The PDK used here is ASAP7 with modified .lib files: the timing, capacitance and power values were changed, while the .lef, .gds and wire RC files are unchanged. All results below are for the modified .lib, and differ from what the original PDK gives.

**src/rtl/coherence_pkg.sv**
```systemverilog
// Shared coherence definitions: bus message encodings, controller state
// encoding and the width helper used to size index/select fields.
package coherence_pkg;

  // Bus message encodings shared by the L1 wrappers, mux_bus and responders
  localparam logic [3:0] NO_REQ     = 4'd0;
  localparam logic [3:0] R_REQ      = 4'd1;
  localparam logic [3:0] WB_REQ     = 4'd2;
  localparam logic [3:0] FLUSH      = 4'd3;
  localparam logic [3:0] INVALIDATE = 4'd4;
  localparam logic [3:0] INV_ACK    = 4'd5;
  localparam logic [3:0] WB_ACK     = 4'd6;
  localparam logic [3:0] MEM_RESP   = 4'd7;

  typedef enum logic [1:0] {
    IDLE    = 2'd0,
    GRANT   = 2'd1,
    RESP    = 2'd2,
    RELEASE = 2'd3
  } state_e;

  // Ceiling log2, never smaller than 1 so a degenerate field still has a bit
  function automatic int log2(input int value);
    int res;
    int v;
    res = 0;
    v   = value - 1;
    while (v > 0) begin
      res = res + 1;
      v   = v >> 1;
    end
    if (res < 1) begin
      return 1;
    end else begin
      return res;
    end
  endfunction

endpackage

```
**src/rtl/rr_priority_arbiter.sv**
```systemverilog
// Combinational arbiter: rotates the request vector so the search starts at
// ptr, picks the lowest set bit, then maps the offset back to a port index.
module rr_priority_arbiter
  import coherence_pkg::*;
#(
  parameter  int N    = 4,
  parameter  int MODE = 1,
  localparam int PW   = log2(N),
  localparam int IW   = log2(N + 1)
) (
  input  logic [N-1:0]  req,
  input  logic [PW-1:0] ptr,
  output logic [IW-1:0] grant_idx,
  output logic          any
);

  logic [2*N-1:0] dbl_s;
  logic [N-1:0]   win_s;
  logic [PW-1:0]  base_s;
  logic [IW-1:0]  offset_s;
  logic [IW:0]    sum_s;

  // Fixed priority always searches from port 0; round-robin from the pointer
  always_comb begin
    if (MODE == 0) begin
      base_s = '0;
    end else begin
      base_s = ptr;
    end
  end

  assign dbl_s = {req, req};
  assign win_s = N'(dbl_s >> base_s);
  assign any   = |req;

  // Lowest set bit of the rotated window; scanning downward leaves the lowest
  always_comb begin
    offset_s = '0;
    for (int i = N - 1; i >= 0; i--) begin
      offset_s = win_s[i] ? IW'(i) : offset_s;
    end
  end

  // Undo the rotation: base + offset, wrapped once modulo N
  always_comb begin
    sum_s = (IW + 1)'(base_s) + (IW + 1)'(offset_s);
    if (sum_s >= (IW + 1)'(N)) begin
      grant_idx = IW'(sum_s - (IW + 1)'(N));
    end else begin
      grant_idx = IW'(sum_s);
    end
  end

endmodule

```
**src/rtl/snoop_bus_controller.sv**
```systemverilog
// Snooping-bus controller: arbitrates L1 ports, hands the bus to the
// responder while it answers, releases for one cycle, and guards every
// transaction with a watchdog that raises a sticky error.
module snoop_bus_controller
  import coherence_pkg::*;
#(
  parameter  int MSG_BITS       = 4,
  parameter  int NUM_CACHES     = 4,
  parameter  int ARB_MODE       = 1,
  parameter  int TIMEOUT_CYCLES = 1024,
  parameter  int CNT_BITS       = 16,
  localparam int CW             = log2(NUM_CACHES + 1),
  localparam int PW             = log2(NUM_CACHES)
) (
  input  logic                           clock,
  input  logic                           reset,
  input  logic [NUM_CACHES*MSG_BITS-1:0] cache2mem_msg,
  input  logic [MSG_BITS-1:0]            mem2controller_msg,
  input  logic [MSG_BITS-1:0]            bus_msg,
  output logic [CW-1:0]                  bus_control,
  output logic                           bus_en,
  output logic [NUM_CACHES-1:0]          curr_master,
  output logic                           req_ready,
  output logic                           timeout_err,
  output logic [CW-1:0]                  err_port
);

  localparam logic [MSG_BITS-1:0] NO_REQ_M = MSG_BITS'(NO_REQ);
  localparam logic [CW-1:0]       RESP_SEL = CW'(NUM_CACHES);

  state_e                  state_r, state_base_s, state_nxt_s;
  logic [CW-1:0]           winner_r, winner_nxt_s, arb_idx_s;
  logic [PW-1:0]           rr_ptr_r;
  logic [CNT_BITS-1:0]     wd_r, wd_inc_s;
  logic [NUM_CACHES-1:0]   req_s, master_dec_s, master_d_s;
  logic                    arb_any_s, resp_s, win_req_s, wd_expire_s, timeout_hit_s;
  logic [CW-1:0]           ctrl_d_s;
  logic                    en_d_s, rdy_d_s;
  logic [CW-1:0]           bus_control_r, err_port_r;
  logic [NUM_CACHES-1:0]   curr_master_r;
  logic                    bus_en_r, req_ready_r, timeout_err_r;
  logic                    bus_msg_unused_s;

  // bus_msg is observation-only; kept so the port list matches the old controller
  assign bus_msg_unused_s = ^bus_msg;

  rr_priority_arbiter #(.N(NUM_CACHES), .MODE(ARB_MODE)) u_arb (
    .req       (req_s),
    .ptr       (rr_ptr_r),
    .grant_idx (arb_idx_s),
    .any       (arb_any_s)
  );

  // Request decode per port, plus the granted master's own request bit
  always_comb begin
    req_s     = '0;
    win_req_s = 1'b0;
    for (int i = 0; i < NUM_CACHES; i++) begin
      req_s[i]  = (cache2mem_msg[i*MSG_BITS +: MSG_BITS] != NO_REQ_M);
      win_req_s = (winner_r == CW'(i)) ? req_s[i] : win_req_s;
    end
  end

  assign resp_s       = (mem2controller_msg != NO_REQ_M);
  assign winner_nxt_s = (state_r == IDLE && arb_any_s) ? arb_idx_s : winner_r;
  assign wd_inc_s     = wd_r + CNT_BITS'(1);
  assign wd_expire_s  = (TIMEOUT_CYCLES != 0) &&
                        (wd_inc_s == CNT_BITS'(TIMEOUT_CYCLES)) &&
                        (state_r == GRANT || state_r == RESP);

  // Next state; a normal release beats the watchdog, otherwise expiry forces RELEASE
  always_comb begin
    state_base_s  = state_r;
    state_nxt_s   = state_r;
    timeout_hit_s = 1'b0;
    case (state_r)
      IDLE: begin
        if (arb_any_s) state_base_s = GRANT;
        else           state_base_s = IDLE;
      end
      GRANT: begin
        if (resp_s)          state_base_s = RESP;
        else if (!win_req_s) state_base_s = RELEASE;
        else                 state_base_s = GRANT;
      end
      RESP: begin
        if (!resp_s && !win_req_s) state_base_s = RELEASE;
        else if (!resp_s)          state_base_s = GRANT;
        else                       state_base_s = RESP;
      end
      RELEASE: state_base_s = IDLE;
      default: state_base_s = IDLE;
    endcase
    if (wd_expire_s && state_base_s != RELEASE) begin
      state_nxt_s   = RELEASE;
      timeout_hit_s = 1'b1;
    end else begin
      state_nxt_s   = state_base_s;
      timeout_hit_s = 1'b0;
    end
  end

  // One-hot decode of the master that will own the bus next cycle
  always_comb begin
    master_dec_s = '0;
    for (int i = 0; i < NUM_CACHES; i++) begin
      master_dec_s[i] = (winner_nxt_s == CW'(i));
    end
  end

  // Output values for the upcoming state, so the registered outputs track it
  always_comb begin
    ctrl_d_s   = RESP_SEL;
    en_d_s     = 1'b0;
    master_d_s = '0;
    rdy_d_s    = 1'b0;
    case (state_nxt_s)
      GRANT: begin
        ctrl_d_s   = winner_nxt_s;
        en_d_s     = 1'b1;
        master_d_s = master_dec_s;
        rdy_d_s    = 1'b1;
      end
      RESP: begin
        ctrl_d_s   = RESP_SEL;
        en_d_s     = 1'b1;
        master_d_s = master_dec_s;
        rdy_d_s    = 1'b0;
      end
      default: begin
        ctrl_d_s   = RESP_SEL;
        en_d_s     = 1'b0;
        master_d_s = '0;
        rdy_d_s    = 1'b0;
      end
    endcase
  end

  // FSM state, latched winner, round-robin pointer and watchdog counter
  always_ff @(posedge clock or negedge reset) begin
    if (!reset) begin
      state_r  <= IDLE;
      winner_r <= '0;
      rr_ptr_r <= '0;
      wd_r     <= '0;
    end else begin
      state_r  <= state_nxt_s;
      winner_r <= winner_nxt_s;
      if (ARB_MODE == 1 && state_r == RELEASE) begin
        if (winner_r == CW'(NUM_CACHES - 1)) rr_ptr_r <= '0;
        else                                 rr_ptr_r <= PW'(winner_r + CW'(1));
      end else begin
        rr_ptr_r <= rr_ptr_r;
      end
      if (state_r == IDLE && state_nxt_s == GRANT) begin
        wd_r <= '0;
      end else if (state_r == GRANT || state_r == RESP) begin
        wd_r <= wd_inc_s;
      end else begin
        wd_r <= wd_r;
      end
    end
  end

  // Sticky timeout flag; only the first offender's index is recorded
  always_ff @(posedge clock or negedge reset) begin
    if (!reset) begin
      timeout_err_r <= 1'b0;
      err_port_r    <= '0;
    end else if (timeout_hit_s && !timeout_err_r) begin
      timeout_err_r <= 1'b1;
      err_port_r    <= winner_r;
    end else begin
      timeout_err_r <= timeout_err_r;
      err_port_r    <= err_port_r;
    end
  end

  // Registered bus-control outputs
  always_ff @(posedge clock or negedge reset) begin
    if (!reset) begin
      bus_control_r <= RESP_SEL;
      bus_en_r      <= 1'b0;
      curr_master_r <= '0;
      req_ready_r   <= 1'b0;
    end else begin
      bus_control_r <= ctrl_d_s;
      bus_en_r      <= en_d_s;
      curr_master_r <= master_d_s;
      req_ready_r   <= rdy_d_s;
    end
  end

  assign bus_control = bus_control_r;
  assign bus_en      = bus_en_r;
  assign curr_master = curr_master_r;
  assign req_ready   = req_ready_r;
  assign timeout_err = timeout_err_r;
  assign err_port    = err_port_r;

endmodule
```
**config.mk**
```make
export PLATFORM = asap7
export DESIGN_NAME = snoop_bus_controller
export DESIGN_NICKNAME = d
export VERILOG_FILES = /design/src/rtl/coherence_pkg.sv /design/src/rtl/rr_priority_arbiter.sv /design/src/rtl/snoop_bus_controller.sv
export SDC_FILE = /design/constraint.sdc
export NUM_CORES = 1
export LEC_CHECK = 0
export ABC_AREA = 1
export BUFFER_PORTS_ARGS = -buffer_cell BUFx2_ASAP7_75t_R
export CAP_MARGIN = 20
export CORE_ASPECT_RATIO = 0.7
export CORE_MARGIN = 2
export CORE_UTILIZATION = 27
export CORNER = WC
export DETAILED_ROUTE_END_ITERATION = 7
export PLACE_DENSITY = 0.45
export SYNTH_ARGS = -nofsm -noshare
export SYNTH_HDL_FRONTEND = slang
export SYNTH_SLANG_ARGS = --single-unit
export WC_NLDM_LIB_FILES = /design/modified/asap7sc7p5t_AO_RVT_SS_nldm_211120.lib /design/modified/asap7sc7p5t_INVBUF_RVT_SS_nldm_220122.lib /design/modified/asap7sc7p5t_OA_RVT_SS_nldm_211120.lib /design/modified/asap7sc7p5t_SIMPLE_RVT_SS_nldm_211120.lib /design/modified/asap7sc7p5t_SEQ_RVT_SS_nldm_220123.lib
```
**constraint.sdc**
```tcl
# times in ps, capacitances in fF
create_clock -name clock -period 610 [get_ports clock]
set_input_delay 122 -clock clock [delete_from_list [all_inputs] [get_ports clock]]
set_output_delay 122 -clock clock [all_outputs]
set_load 0.5 [all_outputs]
```
**asap7_excerpts/config.mk**
```make
# Excerpt of asap7/config.mk
# A value set with ?= is a default, which the design's own settings replace.
export DONT_USE_CELLS          = *x1p*_ASAP7* *xp*_ASAP7*
export DONT_USE_CELLS          += SDF* ICG*
export MIN_ROUTING_LAYER       ?= M2
export MIN_CLK_ROUTING_LAYER   ?= M4
export MAX_ROUTING_LAYER       ?= M7
```
**asap7_excerpts/tech.lef**
```lef
# Excerpt of asap7/lef/asap7_tech_1x_201209.lef
LAYER M1
  TYPE ROUTING ;
  DIRECTION VERTICAL ;
  PITCH 0.036 ;
  WIDTH 0.018 ;
END M1
LAYER M2
  TYPE ROUTING ;
  DIRECTION HORIZONTAL ;
  WIDTH 0.018 ;
  PITCH 0.045 0.036 ;
END M2
LAYER M3
  TYPE ROUTING ;
  DIRECTION VERTICAL ;
  PITCH 0.036 ;
  WIDTH 0.018 ;
END M3
LAYER M4
  TYPE ROUTING ;
  DIRECTION HORIZONTAL ;
  PITCH 0.048 ;
  WIDTH 0.024 ;
END M4
LAYER M5
  TYPE ROUTING ;
  DIRECTION VERTICAL ;
  PITCH 0.048 ;
  WIDTH 0.024 ;
END M5
LAYER M6
  TYPE ROUTING ;
  DIRECTION HORIZONTAL ;
  PITCH 0.064 ;
  WIDTH 0.032 ;
END M6
LAYER M7
  TYPE ROUTING ;
  DIRECTION VERTICAL ;
  PITCH 0.064 ;
  WIDTH 0.032 ;
  TYPE ROUTING ;
  DIRECTION VERTICAL ;
END M7
# Excerpt of asap7/lef/asap7sc7p5t_28_R_1x_220121a.lef
SITE asap7sc7p5t
  CLASS CORE ;
  SIZE 0.054 BY 0.270 ;
END asap7sc7p5t
```
**asap7_excerpts/setRC.tcl**
```tcl
# Excerpt of asap7/setRC.tcl
# kohm/um and fF/um, for estimates until the routed wires are extracted.
set_layer_rc -layer M2 -resistance 4.62311E-02 -capacitance 1.84542E-01
set_layer_rc -layer M3 -resistance 3.63251E-02 -capacitance 1.53955E-01
set_layer_rc -layer M4 -resistance 2.03083E-02 -capacitance 1.89434E-01
set_layer_rc -layer M5 -resistance 1.93005E-02 -capacitance 1.71593E-01
set_layer_rc -layer M6 -resistance 1.18619E-02 -capacitance 1.76146E-01
set_layer_rc -layer M7 -resistance 1.25311E-02 -capacitance 1.47030E-01
set_wire_rc -signal -resistance 3.23151E-02 -capacitance 1.73323E-01
set_wire_rc -clock -resistance 5.13971E-02 -capacitance 1.44549E-01
```
**asap7_excerpts/modified/cells.lib**
```liberty
/* modified .lib: these are not the original PDK's values */
/* Excerpt of the modified library that the flow read. Cells: for some kinds of gate, the type with
   the most instances after synthesis (run 1). Some cells of the worst setup path after layout (run
   1) are included. Some of that path's arcs have their delay table, with only the index points near
   the path's slews and loads. Where several tables fit an arc's edges, the slowest sets its delay;
   tables that set no delay on this path are left out. The other tables are samples, cut to their
   first index points. All files have the units and conditions of the first. Other cells, attributes
   and tables are omitted. */
/* /design/modified/asap7sc7p5t_AO_RVT_SS_nldm_211120.lib (modified) */
library (asap7sc7p5t_AO_RVT_SS_nldm_211120) {
  delay_model : table_lookup;
  capacitive_load_unit (1,ff);
  leakage_power_unit : "1pW";
  time_unit : "1ps";
  voltage_unit : "1V";
  nom_voltage : 0.63;
  lu_table_template (delay_template_7x7_x1) {
    variable_1 : input_net_transition;
    variable_2 : total_output_net_capacitance;
  }
  power_lut_template (power_template_7x7_x1) {
    variable_1 : input_transition_time;
    variable_2 : total_output_net_capacitance;
  }
  cell (AOI21x1_ASAP7_75t_R) {
    area : 0.11664;
    leakage_power () {
      value : 3545.19;
    }
    pin (Y) {
      direction : output;
      function : "(!A1 * !B) + (!A2 * !B)";
      timing () {
        related_pin : "A2";
        timing_sense : negative_unate;
        timing_type : combinational;
        cell_rise (delay_template_7x7_x1) {
          index_1 ("10, 20");
          index_2 ("5.76, 11.52");
          values ( \
            "40.0977, 70.3291", \
            "42.2893, 72.5247" \
          );
        }
      }
      internal_power () {
        related_pin : "B";
        when : "(!A1 * !A2)";
        rise_power (power_template_7x7_x1) {
          index_1 ("5, 10");
          index_2 ("0.36, 0.72, 1.44");
          values ( \
            "0.146476, 0.14827, 0.150014", \
            "0.143952, 0.144903, 0.147372" \
          );
        }
      }
    }
    pin (A1) {
      direction : input;
      capacitance : 0.967683;
    }
    pin (A2) {
      direction : input;
      capacitance : 0.832231;
    }
    pin (B) {
      direction : input;
      capacitance : 1.00237;
    }
  }
}
/* /design/modified/asap7sc7p5t_INVBUF_RVT_SS_nldm_220122.lib (modified) */
library (asap7sc7p5t_INVBUF_RVT_SS_nldm_211120) {
  lu_table_template (delay_template_7x7_x1) {
    variable_1 : input_net_transition;
    variable_2 : total_output_net_capacitance;
  }
  power_lut_template (power_template_7x7_x1) {
    variable_1 : input_transition_time;
    variable_2 : total_output_net_capacitance;
  }
  cell (BUFx2_ASAP7_75t_R) {
    area : 0.0729;
    leakage_power () {
      value : 2244.22;
    }
    pin (Y) {
      direction : output;
      function : "A";
    }
    pin (A) {
      direction : input;
      capacitance : 0.46598;
    }
  }
  cell (BUFx3_ASAP7_75t_R) {
    area : 0.08748;
    pin (Y) {
      direction : output;
      function : "A";
      timing () {
        related_pin : "A";
        timing_sense : positive_unate;
        timing_type : combinational;
        cell_rise (delay_template_7x7_x1) {
          index_1 ("80, 160, 320");
          index_2 ("2.88, 5.76, 11.52, 23.04");
          values ( \
            "47.4832, 54.324, 67.0602, 91.8163", \
            "61.3566, 68.4197, 81.1013, 105.991", \
            "80.082, 87.7301, 100.672, 125.284" \
          );
        }
      }
    }
    pin (A) {
      direction : input;
      capacitance : 0.54069;
    }
  }
  cell (INVx1_ASAP7_75t_R) {
    area : 0.04374;
    leakage_power () {
      value : 1202.17;
    }
    pin (Y) {
      direction : output;
      function : "!A";
      timing () {
        related_pin : "A";
        timing_sense : negative_unate;
        timing_type : combinational;
        cell_rise (delay_template_7x7_x1) {
          index_1 ("5, 10, 20");
          index_2 ("0.72, 1.44, 2.88, 5.76");
          values ( \
            "12.8175, 18.8641, 30.8035, 54.5856", \
            "15.1001, 21.1884, 33.1415, 56.8898", \
            "19.6209, 25.8372, 37.8171, 61.5374" \
          );
        }
      }
      internal_power () {
        related_pin : "A";
        rise_power (power_template_7x7_x1) {
          index_1 ("5, 10, 20");
          index_2 ("0.72, 1.44");
          values ( \
            "0.0891669, 0.0905434", \
            "0.086618, 0.08858", \
            "0.0836973, 0.0850538" \
          );
        }
      }
    }
    pin (A) {
      direction : input;
      capacitance : 0.700307;
    }
  }
}
/* /design/modified/asap7sc7p5t_OA_RVT_SS_nldm_211120.lib (modified) */
library (asap7sc7p5t_OA_RVT_SS_nldm_211120) {
  lu_table_template (delay_template_7x7_x1) {
    variable_1 : input_net_transition;
    variable_2 : total_output_net_capacitance;
  }
  cell (OAI21x1_ASAP7_75t_R) {
    area : 0.11664;
    leakage_power () {
      value : 2042.85;
    }
    pin (Y) {
      direction : output;
      function : "(!A1 * !A2) + (!B)";
      timing () {
        related_pin : "A1";
        timing_sense : negative_unate;
        timing_type : combinational;
        cell_rise (delay_template_7x7_x1) {
          index_1 ("5, 10, 20");
          index_2 ("0.72, 1.44, 2.88");
          values ( \
            "19.4946, 25.5269, 37.4063", \
            "21.3145, 27.3182, 39.283", \
            "25.2174, 31.2362, 43.2229" \
          );
        }
      }
    }
    pin (A1) {
      direction : input;
      capacitance : 1.1105;
    }
    pin (A2) {
      direction : input;
      capacitance : 0.944316;
    }
    pin (B) {
      direction : input;
      capacitance : 1.26096;
    }
  }
}
/* /design/modified/asap7sc7p5t_SIMPLE_RVT_SS_nldm_211120.lib (modified) */
library (asap7sc7p5t_SIMPLE_RVT_SS_nldm_211120) {
  lu_table_template (delay_template_7x7_x1) {
    variable_1 : input_net_transition;
    variable_2 : total_output_net_capacitance;
  }
  cell (AND2x2_ASAP7_75t_R) {
    area : 0.08748;
    leakage_power () {
      value : 3771.63;
    }
    pin (Y) {
      direction : output;
      function : "(A * B)";
      timing () {
        related_pin : "A";
        timing_sense : positive_unate;
        timing_type : combinational;
        cell_fall (delay_template_7x7_x1) {
          index_1 ("20, 40");
          index_2 ("1.44, 2.88, 5.76");
          values ( \
            "31.7622, 36.0861, 43.3834", \
            "38.5034, 42.8111, 50.1371" \
          );
        }
      }
    }
    pin (A) {
      direction : input;
      capacitance : 0.474346;
    }
    pin (B) {
      direction : input;
      capacitance : 0.519811;
    }
  }
  cell (NAND2x1_ASAP7_75t_R) {
    area : 0.08748;
    leakage_power () {
      value : 1213.68;
    }
    pin (Y) {
      direction : output;
      function : "(!A) + (!B)";
      timing () {
        related_pin : "A";
        timing_sense : negative_unate;
        timing_type : combinational;
        cell_rise (delay_template_7x7_x1) {
          index_1 ("5, 10, 20");
          index_2 ("0.72, 1.44");
          values ( \
            "15.3981, 20.2807", \
            "17.0895, 22.0139", \
            "20.7286, 25.6232" \
          );
        }
      }
    }
    pin (A) {
      direction : input;
      capacitance : 1.17462;
    }
    pin (B) {
      direction : input;
      capacitance : 1.17404;
    }
  }
  cell (NOR2x1_ASAP7_75t_R) {
    area : 0.08748;
    leakage_power () {
      value : 1704.19;
    }
    pin (Y) {
      direction : output;
      function : "(!A * !B)";
      timing () {
        related_pin : "A";
        timing_sense : negative_unate;
        timing_type : combinational;
        cell_rise (delay_template_7x7_x1) {
          index_1 ("5, 10");
          index_2 ("0.72, 1.44");
          values ( \
            "18.1281, 24.1732", \
            "20.2498, 26.3398" \
          );
        }
      }
    }
    pin (A) {
      direction : input;
      capacitance : 1.22227;
    }
    pin (B) {
      direction : input;
      capacitance : 1.24235;
    }
  }
  cell (OR3x1_ASAP7_75t_R) {
    area : 0.08748;
    leakage_power () {
      value : 1538.23;
    }
    pin (Y) {
      direction : output;
      function : "(A) + (B) + (C)";
      timing () {
        related_pin : "A";
        timing_sense : positive_unate;
        timing_type : combinational;
        cell_fall (delay_template_7x7_x1) {
          index_1 ("10, 20, 40, 80");
          index_2 ("1.44, 2.88, 5.76");
          values ( \
            "41.4198, 49.4598, 63.2452", \
            "43.389, 51.4171, 65.2223", \
            "48.2924, 56.3252, 70.1273", \
            "57.0854, 65.3, 79.2516" \
          );
        }
      }
    }
    pin (A) {
      direction : input;
      capacitance : 0.477786;
    }
    pin (B) {
      direction : input;
      capacitance : 0.444486;
    }
    pin (C) {
      direction : input;
      capacitance : 0.444939;
    }
  }
  cell (TIEHIx1_ASAP7_75t_R) {
    area : 0.04374;
    leakage_power () {
      value : 1.85077;
    }
    pin (H) {
      direction : output;
      function : "1";
    }
  }
  cell (XOR2x2_ASAP7_75t_R) {
    area : 0.16038;
    leakage_power () {
      value : 5661.43;
    }
    pin (Y) {
      direction : output;
      function : "(A * !B) + (!A * B)";
      timing () {
        related_pin : "A";
        timing_sense : positive_unate;
        timing_type : combinational;
        when : "!B";
        cell_fall (delay_template_7x7_x1) {
          index_1 ("10, 20");
          index_2 ("1.44, 2.88");
          values ( \
            "34.9508, 39.6863", \
            "37.3623, 42.0968" \
          );
        }
      }
    }
    pin (A) {
      direction : input;
      capacitance : 0.948926;
    }
    pin (B) {
      direction : input;
      capacitance : 1.00929;
    }
  }
}
/* /design/modified/asap7sc7p5t_SEQ_RVT_SS_nldm_220123.lib (modified) */
library (asap7sc7p5t_SEQ_RVT_SS_nldm_220123) {
  lu_table_template (delay_template_7x7) {
    variable_1 : input_net_transition;
    variable_2 : total_output_net_capacitance;
  }
  power_lut_template (passive_power_template_7x1) {
    variable_1 : input_transition_time;
  }
  cell (DFFASRHQNx1_ASAP7_75t_R) {
    area : 0.37908;
    leakage_power () {
      value : 6366.98;
    }
    pin (QN) {
      direction : output;
      function : "IQN";
      timing () {
        related_pin : "CLK";
        timing_sense : non_unate;
        timing_type : rising_edge;
        cell_rise (delay_template_7x7) {
          index_1 ("10, 20, 40");
          index_2 ("1.44, 2.88, 5.76");
          values ( \
            "97.3544, 112.72, 138.158", \
            "101.602, 116.97, 142.408", \
            "109.493, 124.857, 150.304" \
          );
        }
      }
    }
    pin (CLK) {
      direction : input;
      capacitance : 0.412283;
      internal_power () {
        when : "(!D * !RESETN * !SETN * !QN)";
        rise_power (passive_power_template_7x1) {
          index_1 ("5, 10");
          values ( \
            "0.14222, 0.141166" \
          );
        }
      }
    }
    pin (D) {
      direction : input;
      capacitance : 0.50142;
    }
    pin (RESETN) {
      direction : input;
      capacitance : 0.668824;
    }
    pin (SETN) {
      direction : input;
      capacitance : 0.975089;
    }
    ff (IQN,IQNN) {
      clear : "!SETN";
      clocked_on : "CLK";
      next_state : "!D";
      preset : "!RESETN";
    }
  }
}
```
# results with the modified .lib
# == The excerpt's cells in the synthesized netlist (run 1) ==
# synth_cells_by_type
cell,count,area_um2
INVx1,46,2.012
DFFASRHQNx1,36,13.647
AOI21x1,32,3.732
NOR2x1,17,1.487
AND2x2,16,1.400
NAND2x1,13,1.137
BUFx2,7,0.510
OR3x1,6,0.525
XOR2x2,4,0.642
OAI21x1,3,0.350
TIEHIx1,1,0.044
other types (24),84,10.366
total,265,35.852

# == Cell delays on the worst setup path of the routed design (run 1) ==
# Extracted parasitics: loads include the wires, and delays are computed at the effective capacitance, not at the whole load.
# layout_path_start
path_type,reg-to-reg
launch_clock_arrival_ps,78.9
# layout_path_arcs
cell,pins,edges,input_wire_delay_ps,input_transition_ps,load_cap_fF,arc_delay_ps,out_arrival_ps
DFFASRHQNx1,CLK -> QN,rise -> rise,0.0,33.2,4.58,137.0,215.9
BUFx3,A -> Y,rise -> rise,0.4,100.7,8.59,63.4,279.7
AOI21x1,B -> Y,rise -> fall,0.6,50.7,1.54,21.7,302.0
OR3x1,A -> Y,fall -> fall,0.2,26.7,2.17,48.9,351.1
AND2x2,A -> Y,fall -> fall,0.5,31.6,1.86,36.9,388.4
INVx1,A -> Y,fall -> rise,0.1,16.2,1.58,25.1,413.7
AND2x2,A -> Y,rise -> rise,0.1,35.5,0.98,31.3,445.0
AOI21x1,A2 -> Y,rise -> fall,0.1,14.4,1.05,12.2,457.3
XOR2x2,A -> Y,fall -> fall,0.1,18.9,1.04,35.8,493.2
AOI21x1,A2 -> Y,fall -> rise,0.1,14.1,6.82,46.0,539.3
AND3x2,B -> Y,rise -> rise,0.7,93.7,0.81,52.3,592.3
# layout_path_end
arrival_time_ps,592.4
required_ps,659.4
path_slack_ps,67.0

# results with the modified .lib
==> impl_results.md, run 1 <==
- Status: finished, final reports clean
- Top cell family by delay on the critical path: simple AND/OR/NAND/NOR gates
- Yosys top cell by area: DFFASRHQNx1
- # rows: 35
- M3 WL post-DR: 275 um
- PwrDens: 5198 mW/mm2
- Total CTS buffers: 5
- Core area: 129.6 um2
- Detailed placer's ending HPWL: 573.9 um
- Commonest non-fill, non-tap cell in the layout: INVx1
- Slowest cell on the critical path: DFFASRHQNx1
- Worst Setup Path Type: reg -> reg
- Final Setup Violations: 0
- Leakage power: 637.0 nW
- Largest net degree at the start of global routing: 37
- Yosys warns: 1
- Actual slew at the worst max-slew pin: 240.5 ps
- Worst-path fanout max: 8
- Core Util, Final: 32.54%
- DIE WIDTH: 17.77 um
- P&R area growth vs syn: 17.65%
- Clock skew: 4.089 ps
- Port-buffer cells: 34
- Setup TNS Final: 0 ps
- Root Buffer: BUFx4
- Worst path cell trace: BUFx3, AOI21x1, OR3x1, AND2x2, INVx1, AND2x2, AOI21x1, XOR2x2, AOI21x1, AND3x2
- M4 WL: 52 um
- Final count of hold timing violations: 0
- Post-synthesis sequential area ratio: 38.06%
- Routed Antenna Nets: 0
- Post-CTS setup buffers: 0
- Worst Path Buf+Inv: 2
- Detailed-route wire length per cell: 1.736 um
- Unrepaired setup endpoints after global routing: no
- Max_slew headroom: 24.85%
- Post-cts sizing count: 0
- Initial Util: 27.66%
- R2r setup slk: 67 ps
- Vias in the first global route: 2292
- Antenna Cells: 0
- Overflow after GRT: 0
- CP dominant cell by count: AOI21x1
- Initial DRC count: 38
- Highest clock rate: 1.842 GHz
- Post-CTS Hold Fix Bufs: 0
- RD Place Congestion: 0.5392
- Max VDD drop: 0.001145 V
- DR DRC count: 0
- Post-Synthesis Cells: 265
- Reg-to-Reg End: curr_master[1]$_DFF_PN0_
- Yosys cell types: 35
- CTS H-tree lvls: 2
- Die ar.: 242.4 um2
- Vias: 2382
- Critical Path Start Type: register
- # IOs: 39
- Number of synthesized register bits: 36
- Mapped Area: 35.85 um2
- Slew Viols, Final: 0
- R2R depth: 10
- Final period util: 89.02%
- First-pass DRT Iterations: 2
- Clk Latency, worst-skew pair: 79 ps
- Total power draw: 0.2192 mW
- Hold WC Path Type: in -> async
- Synth top area share: 38.06%
- Placed cell area: 41.04 um2
- WL M2: 337 um
- Worst EP arrival: 592 ps
- Deepest clock path buffer count: 2
- Clk sinks: 36
- CTS tree: done
- Crit Reg-Reg Startpoint: rr_ptr_r[0]$_DFFE_PN0P_
- Post-Syn Area per Cell: 0.1353 um2
- CP Data Required Time: 659 ps
- DR vias/cell: 5.867
- Die H: 13.64 um
- Final wirelength: 705 um
- First-pass GRT wire length: 1121 um
- Layout cell share with drive strength beyond 1: 30.95%
- Layout Nets: 361
- CP max stage delay: 137 ps
- Max-cap violations: 0
- Worst-path clk slew: 33 ps
- Most frequent cells in the layout: INVx1 (46), DFFASRHQNx1 (36), TIEHIx1 (36)
- CP Capture Type: register
- Final min period: 543.0 ps
- Final instance area: 42.18 um2
- GRT Resource Usage Total: 3.601%
- Synth area leaders: DFFASRHQNx1 (38%), AOI21x1 (10%), INVx1 (5.6%)
## worst reg2reg max path, delay by kind of cell, from the launching register on
kind	cells	stage delay [ps]
buffers and inverters	2	89
AND/OR/NAND/NOR	4	171
XOR/XNOR	1	36
AO/OA/AOI/OAI	3	81
flip-flops	1	137
## registers in the layout, summed over array words and instances (netlist names)
| signal | flops |
|---|---|
| rr_ptr_r | 2 |
| timeout_err | 1 |
| wd_r | 16 |
| state_r | 2 |
| curr_master | 4 |
| bus_en | 1 |
| err_port | 3 |
| req_ready | 1 |
| bus_control | 3 |
| winner_r | 3 |
## kinds of logic after synthesis
family                    Yosys count  share of synthesized area [%]
xor gates and xnor gates            4                          1.789
DFF                                36                          38.06
AOI/OAI and AO/OA                  71                          24.28
and+or+nand+nor                    91                          25.50
buffers and inverters              62                          10.25
other                               1                         0.1220
## how the worst max path moves through the flow
stage | from | end | slack (ps) | cells past startpoint
floorplan | rr_ptr_r[1]$_DFFE_PN0P_ | curr_master[0]$_DFF_PN0_ | 99 | 9
global placement | cache2mem_msg[6] | curr_master[1]$_DFF_PN0_ | 58 | 10
detailed placement | cache2mem_msg[6] | curr_master[1]$_DFF_PN0_ | 58 | 10
CTS | rr_ptr_r[0]$_DFFE_PN0P_ | curr_master[1]$_DFF_PN0_ | 63 | 10
global route | rr_ptr_r[0]$_DFFE_PN0P_ | curr_master[1]$_DFF_PN0_ | 52 | 10
finish | rr_ptr_r[0]$_DFFE_PN0P_ | curr_master[1]$_DFF_PN0_ | 67 | 10
## layout make-up
type / instances / area, um2
well taps: 70 / 2.041
tie cells: 36 / 1.575
flip-flops and latches: 36 / 13.65
repair buffers: 39 / 2.916
clock buffers: 8 / 1.137
multi-input cells: 166 / 18.49
fillers: 661 / 87.44
inverters: 51 / 2.377
## routing by layer
metal | share of wire, % | vias to the layer above | global-route usage (%)
M7 | 0 | - | 0
M6 | 0 | 0 | 0
M2 | 48 | 1310 | 8.984
M4 | 7.4 | 31 | 1.894
M3 | 39 | 82 | 5.612
M5 | 5.7 | 0 | 1.286
M1 | - | 959 | -
## stage by stage
stage	instances	hold WS, ps	setup WS, ps
2_1_floorplan	300	73.16	98.57
3_3_place_gp	398	109.4	57.57
3_5_place_dp	398	110.3	57.54
4_1_cts	406	80.63	63.12
5_1_grt	406	86.91	51.64
6_report	406	80.26	66.99
## power breakdown
part           internal (mW)  switching, mW  leakage [nW]
registers             0.0404         0.0131           121
clock network         0.0151         0.0181          25.0
logic                 0.0419         0.0899           491
## cells in the mapped netlist
cell and n:
OAI21x1 3, OR4x1 1, NAND2x2 2, BUFx5 1
AOI22x1 2, NAND3x1 1, AO21x1 15, INVx3 1
NOR2x1 17, AND2x2 16, AND3x2 4, AO21x2 1
OR2x2 3, BUFx2 7, AO32x1 5, AO31x2 4
OR4x2 1, NOR2x2 11, NAND2x1 13, AND4x1 1
OR3x1 6, INVx6 1, INVx2 3, INVx1 46
AOI211x1 5, OA211x2 2, DFFASRHQNx1 36, BUFx6f 1
BUFx12f 2, OAI22x1 2, XOR2x2 4, AOI21x1 32
AND2x4 4, AND3x1 11, TIEHIx1 1
(Power assumes the default switching activity.)
==> inputs of run 2 (changes only) <==
--- a/config.mk
+++ b/config.mk
@@ -12,7 +12,9 @@
 export CORE_MARGIN = 2
 export CORE_UTILIZATION = 27
 export CORNER = WC
+export CTS_BUF_LIST = BUFx16f_ASAP7_75t_R
 export DETAILED_ROUTE_END_ITERATION = 7
+export HOLD_SLACK_MARGIN = 3.0
 export PLACE_DENSITY = 0.45
 export SYNTH_ARGS = -nofsm -noshare
 export SYNTH_HDL_FRONTEND = slang
==> constraint.sdc (replaced) <==
# times in ps, capacitances in fF
create_clock -name clock -period 603 [get_ports clock]
set_input_delay 120.6 -clock clock [delete_from_list [all_inputs] [get_ports clock]]
set_output_delay 120.6 -clock clock [all_outputs]
set_load 0.5 [all_outputs]
# results with the modified .lib
==> run 2 against run 1 <==
Compared with the run above: hold slack better by 30 ps; first-iteration DRC count up 5.3%; non-clock buffer count unchanged; worst setup slack worse by 13 ps; via count up 1.7%; clock power up 42%; total power up 8.3%; clock skew down 1.3 ps; cell count unchanged; highest routed layer unchanged.
==> impl_results.md, run 2 (synthesis results as in run 1) <==
- Worst Setup Path Type: reg -> reg
- Layout Nets: 361
- First-pass GRT wire length: 1122 um
- Most frequent cells in the layout: INVx1 (47), DFFASRHQNx1 (36), TIEHIx1 (36)
- Commonest non-fill, non-tap cell in the layout: INVx1
- # rows: 35
- CTS tree: done
- Post-cts sizing count: 0
- Leakage power: 657.1 nW
- M4 WL: 56 um
- Clock skew: 2.749 ps
- Final period util: 91.01%
- Unrepaired setup endpoints after global routing: no
- GRT Resource Usage Total: 3.629%
- Antenna Cells: 0
- DR vias/cell: 5.966
- R2R depth: 10
- Status: finished, final reports clean
- Placed cells: 398
- Final instance area: 42.81 um2
- Overflow after GRT: 0
- Detailed-route wire length per cell: 1.746 um
- Top reg by flops: wd_r
- Vias in the first global route: 2251
- Root Buffer: BUFx16f
- WL M2: 331 um
- Clk Latency, worst-skew pair: 55 ps
- P&R area growth vs syn: 19.40%
- Actual slew at the worst max-slew pin: 241.9 ps
- PwrDens: 5545 mW/mm2
- Initial DRC count: 40
- Detailed placer's ending HPWL: 569.7 um
- Largest net degree at the start of global routing: 37
- M3 WL post-DR: 285 um
- Final count of hold timing violations: 0
- # IOs: 39
- Hold WC Path Type: in -> async
- Core area: 129.6 um2
- Final Setup Violations: 0
- Max VDD drop: 0.001168 V
- Worst EP arrival: 567 ps
- Total CTS buffers: 5
- Die H: 13.64 um
- Port-buffer cells: 34
- Final min period: 548.8 ps
- Die ar.: 242.4 um2
- Highest clock rate: 1.822 GHz
- Post-CTS Hold Fix Bufs: 0
- CP Capture Type: register
- Layout cell share with drive strength beyond 1: 30.65%
- Placed cell area: 41.04 um2
- Critical Path Start Type: register
- Max-cap violations: 0
- Post-CTS setup buffers: 0
- Final wirelength: 709 um
- CP Data Required Time: 621 ps
- Worst-path fanout max: 7
- DR DRC count: 0
- Initial Util: 27.66%
- Vias: 2422
- Worst-path clk slew: 15 ps
- CTS H-tree lvls: 2
- Routed Antenna Nets: 0
- Clk sinks: 36
- Setup TNS Final: 0 ps
- Deepest clock path buffer count: 2
- First-pass DRT Iterations: 2
- Max_slew headroom: 24.41%
- Slew Viols, Final: 0
- DIE WIDTH: 17.77 um
- Max reg flops: 16
- Finished Layout Cells: 406
- RD Place Congestion: 0.5475
## run 2: changes by cell type in the layout (fill, tap and decap cells not counted), sizes merged
cell,delta
INV,+3
BUF,-3
## run 2: worst max-delay path: stages (launching register included)
cell         delay, ps
DFFASRHQNx1        146
BUFx3               63
AO21x1              34
AOI21x1             16
AOI21x1             27
NAND2x1             40
AND2x2              35
AOI21x1             12
XOR2x2              36
AOI21x1             46
AND3x2              52
## run 2: worst paths after layout
path / slack (ps) / from / to
max: 54 / rr_ptr_r[0]$_DFFE_PN0P_ / curr_master[1]$_DFF_PN0_
min: 110 / reset / wd_r[7]$_DFFE_PN0P_
max reg2reg: 54 / rr_ptr_r[0]$_DFFE_PN0P_ / curr_master[1]$_DFF_PN0_
min reg2reg: 111 / wd_r[15]$_DFFE_PN0P_ / wd_r[15]$_DFFE_PN0P_
max in group asynchronous: 375 / reset / bus_control[2]$_DFF_PN1_
min in group clock: 111 / wd_r[15]$_DFFE_PN0P_ / wd_r[15]$_DFFE_PN0P_
## run 2: layout make-up
cell class	instances	area [um2]
Sequential cell	36	13.65
Multi-Input combinational cell	166	18.49
Clock buffer	5	1.604
Inverter	51	2.377
Clock inverter	3	0.1604
Fill cell	628	86.81
Tap cell	70	2.041
Tie cell	36	1.575
Timing Repair Buffer	39	2.916
## run 2: metrics by stage
| step | utilization [%] | worst slack, ps | power (mW) | hold slack [ps] |
|---|---|---|---|---|
| 3_5_place_dp | 31.66 | 52.96 | 0.1918 | 110.8 |
| 2_1_floorplan | - | 91.57 | 0.1719 | 71.76 |
| 6_report | 33.03 | 54.22 | 0.2374 | 110.3 |
| 5_1_grt | 33.03 | 39.56 | 0.2528 | 114.0 |
| 3_3_place_gp | 31.66 | 51.62 | 0.1916 | 109.3 |
| 4_1_cts | 33.03 | 56.19 | 0.2405 | 110.7 |
## run 2: power by group
part	total, mW	switching, mW	internal [mW]
clock	0.0474	0.0225	0.0249
combinational	0.135	0.0917	0.0425
sequential	0.0553	0.0139	0.0413
total	0.237	0.128	0.109
## run 2: layer usage
metal,global-route usage (%),part of all wire [%]
M5,1.166,5.1
M6,0,0
M3,5.802,40
M2,8.901,47
M7,0,0
M4,2.022,7.9
==> inputs of run 3 (changes only) <==
--- a/config.mk
+++ b/config.mk
@@ -16,6 +16,7 @@
 export DETAILED_ROUTE_END_ITERATION = 7
 export HOLD_SLACK_MARGIN = 3.0
 export PLACE_DENSITY = 0.45
+export SETUP_SLACK_MARGIN = 20.0
 export SYNTH_ARGS = -nofsm -noshare
 export SYNTH_HDL_FRONTEND = slang
 export SYNTH_SLANG_ARGS = --single-unit
==> constraint.sdc (replaced) <==
# times in ps, capacitances in fF
create_clock -name clock -period 603 [get_ports clock]
set_input_delay 60.3 -clock clock [delete_from_list [all_inputs] [get_ports clock]]
set_output_delay 60.3 -clock clock [all_outputs]
set_load 0.5 [all_outputs]
# results with the modified .lib
==> run 3 against run 2 <==
Compared with the run above: maximum frequency up 0.43%; wire length down 0.85%; via count barely moved; clock power increased by 8.4%; utilization up 0.19 points; combinational power barely moved; sequential cell count is the same; total power up 1.3%; critical path type unchanged; critical endpoint unchanged; largest cell class unchanged; largest power group unchanged.
==> impl_results.md, run 3 (synthesis results as in run 1) <==
- Max VDD drop: 0.001211 V
- WL M2: 320 um
- Layout cell share with drive strength beyond 1: 30.36%
- # rows: 35
- Highest routing layer actually used: M5
- Clk Latency, worst-skew pair: 54 ps
- Slowest cell on the critical path: DFFASRHQNx1
- # IOs: 39
- First-pass DRT Iterations: 2
- Vias in the first global route: 2267
- Max_slew headroom: 47.70%
- Routed Antenna Nets: 0
- Worst EP arrival: 565 ps
- Status: finished, final reports clean
- Detailed placer's ending HPWL: 564.7 um
- Initial Util: 27.66%
- PwrDens: 5583 mW/mm2
- Clk sinks: 36
- Vias: 2424
- Switching power of the nets: 0.1271 mW
- Final instance area: 43.05 um2
- Final Setup Violations: 0
- DR vias/cell: 5.970
- Detailed-route wire length per cell: 1.732 um
- Die H: 13.64 um
- Antenna Cells: 0
- Final min period: 546.4 ps
- CTS H-tree lvls: 2
- Slew Viols, Final: 0
- Switching power share of the total: 52.87%
- Leakage power: 663.2 nW
- Final period util: 90.62%
- Overflow after GRT: 0
- CP max stage delay: 146 ps
- M3 WL post-DR: 282 um
- Comb pwr share: 55.7%
- Actual slew at the worst max-slew pin: 167.4 ps
- Worst Setup Path Type: reg -> reg
- Post-cts sizing count: 0
- RD Place Congestion: 0.5366
- Commonest non-fill, non-tap cell in the layout: INVx1
- Worst-path fanout max: 7
- Crit Reg-Reg Startpoint: rr_ptr_r[0]$_DFFE_PN0P_
- M4 WL: 58 um
- Setup TNS Final: 0 ps
- CP dominant cell by count: AOI21x1
- Unrepaired setup endpoints after global routing: no
- Top reg by flops: wd_r
- Root Buffer: BUFx16f
- Fillers: 640
- Layout Nets: 361
- CTS tree: done
- GRT Resource Usage Total: 3.630%
- Top cell family by delay on the critical path: flip-flops
- Deepest clock path buffer count: 2
- Critical Path Start Type: register
- Total CTS buffers: 5
- Worst-path clk slew: 14 ps
- P&R area growth vs syn: 20.09%
- Placed cell area: 41.04 um2
- Hold WC Path Type: in -> async
- Core area: 129.6 um2
- Post-CTS Hold Fix Bufs: 0
- Most frequent cells in the layout: INVx1 (48), DFFASRHQNx1 (36), TIEHIx1 (36)
- Port-buffer cells: 34
- CP Capture Type: register
- Highest clock rate: 1.830 GHz
- Max-cap violations: 0
- Die ar.: 242.4 um2
- DIE WIDTH: 17.77 um
- CP Data Required Time: 621 ps
- Largest net degree at the start of global routing: 21
- Post-CTS setup buffers: 0
- Worst Path Buf+Inv: 1
- Pint: 0.1126 mW
- Max reg flops: 16
- DR DRC count: 0
- First-pass GRT wire length: 1125 um
- Final wirelength: 703 um
- Initial DRC count: 50
- Worst path cell trace: BUFx3, AO21x1, AOI21x1, AOI21x1, NAND2x1, AND2x2, AOI21x1, XOR2x2, AOI21x1, AND3x2
- Crit. Startpoint: rr_ptr_r[0]$_DFFE_PN0P_
- Clock skew: 2.660 ps
- Clock network fraction of total power: 21.4%
- R2r setup slk: 57 ps
- Final count of hold timing violations: 0
- Sequential Power Share: 22.9%
## run 3: cell count changes in the layout (fill, tap and decap cells not counted)
cell,delta
BUFx16f,+1
INVx1,+1
INVx2,-2
## run 3: final cells by class
class / instances / area [um2] / share of cell area, %
inverter: 51 / 2.377 / 5.520
clock inverter: 2 / 0.08748 / 0.2032
multi-input combinational: 166 / 18.49 / 42.94
tie: 36 / 1.575 / 3.657
sequential: 36 / 13.65 / 31.70
tap: 70 / 2.041 / 4.741
clock buffer: 6 / 1.925 / 4.470
timing repair buffer: 39 / 2.916 / 6.773
## run 3: power groups by stage
stage	logic, mW	clock network, mW	registers [mW]
5_1_grt	0.145	0.0549	0.0564
4_1_cts	0.136	0.0527	0.0553
2_1_floorplan	0.120	0	0.0517
3_5_place_dp	0.135	0	0.0555
6_report	0.134	0.0514	0.0551
3_3_place_gp	0.135	0	0.0559
## run 3: stage by stage
stage	instances	power, mW	util [%]	hold slack [ps]	setup WS (ps)
2_1_floorplan	300	0.1719	-	11.46	91.57
3_3_place_gp	398	0.1913	31.66	80.72	60.72
3_5_place_dp	398	0.1905	31.66	79.78	59.91
4_1_cts	406	0.2435	33.22	18.25	57.34
5_1_grt	406	0.2563	33.22	21.47	35.40
6_report	406	0.2404	33.22	18.32	56.58
## run 3: path summary, 6_finish.rpt
kind | to | cells after the start
setup / recovery | curr_master[1]$_DFF_PN0_ | 10
min in group clock | state_r[0]$_DFF_PN0_ | 5
setup reg to reg | curr_master[1]$_DFF_PN0_ | 10
hold reg to reg | err_port[2]$_DFFE_PN0P_ | 2
hold / removal | wd_r[10]$_DFFE_PN0P_ | 1
max in group asynchronous | winner_r[0]$_DFF_PN0_ | 2
## run 3: metal layers
layer / track usage, % / vias to the layer above
M7: 0 / -
M6: 0 / 0
M5: 1.269 / 0
M4: 1.878 / 29
M3: 5.891 / 100
M2: 8.850 / 1336
M1: - / 959
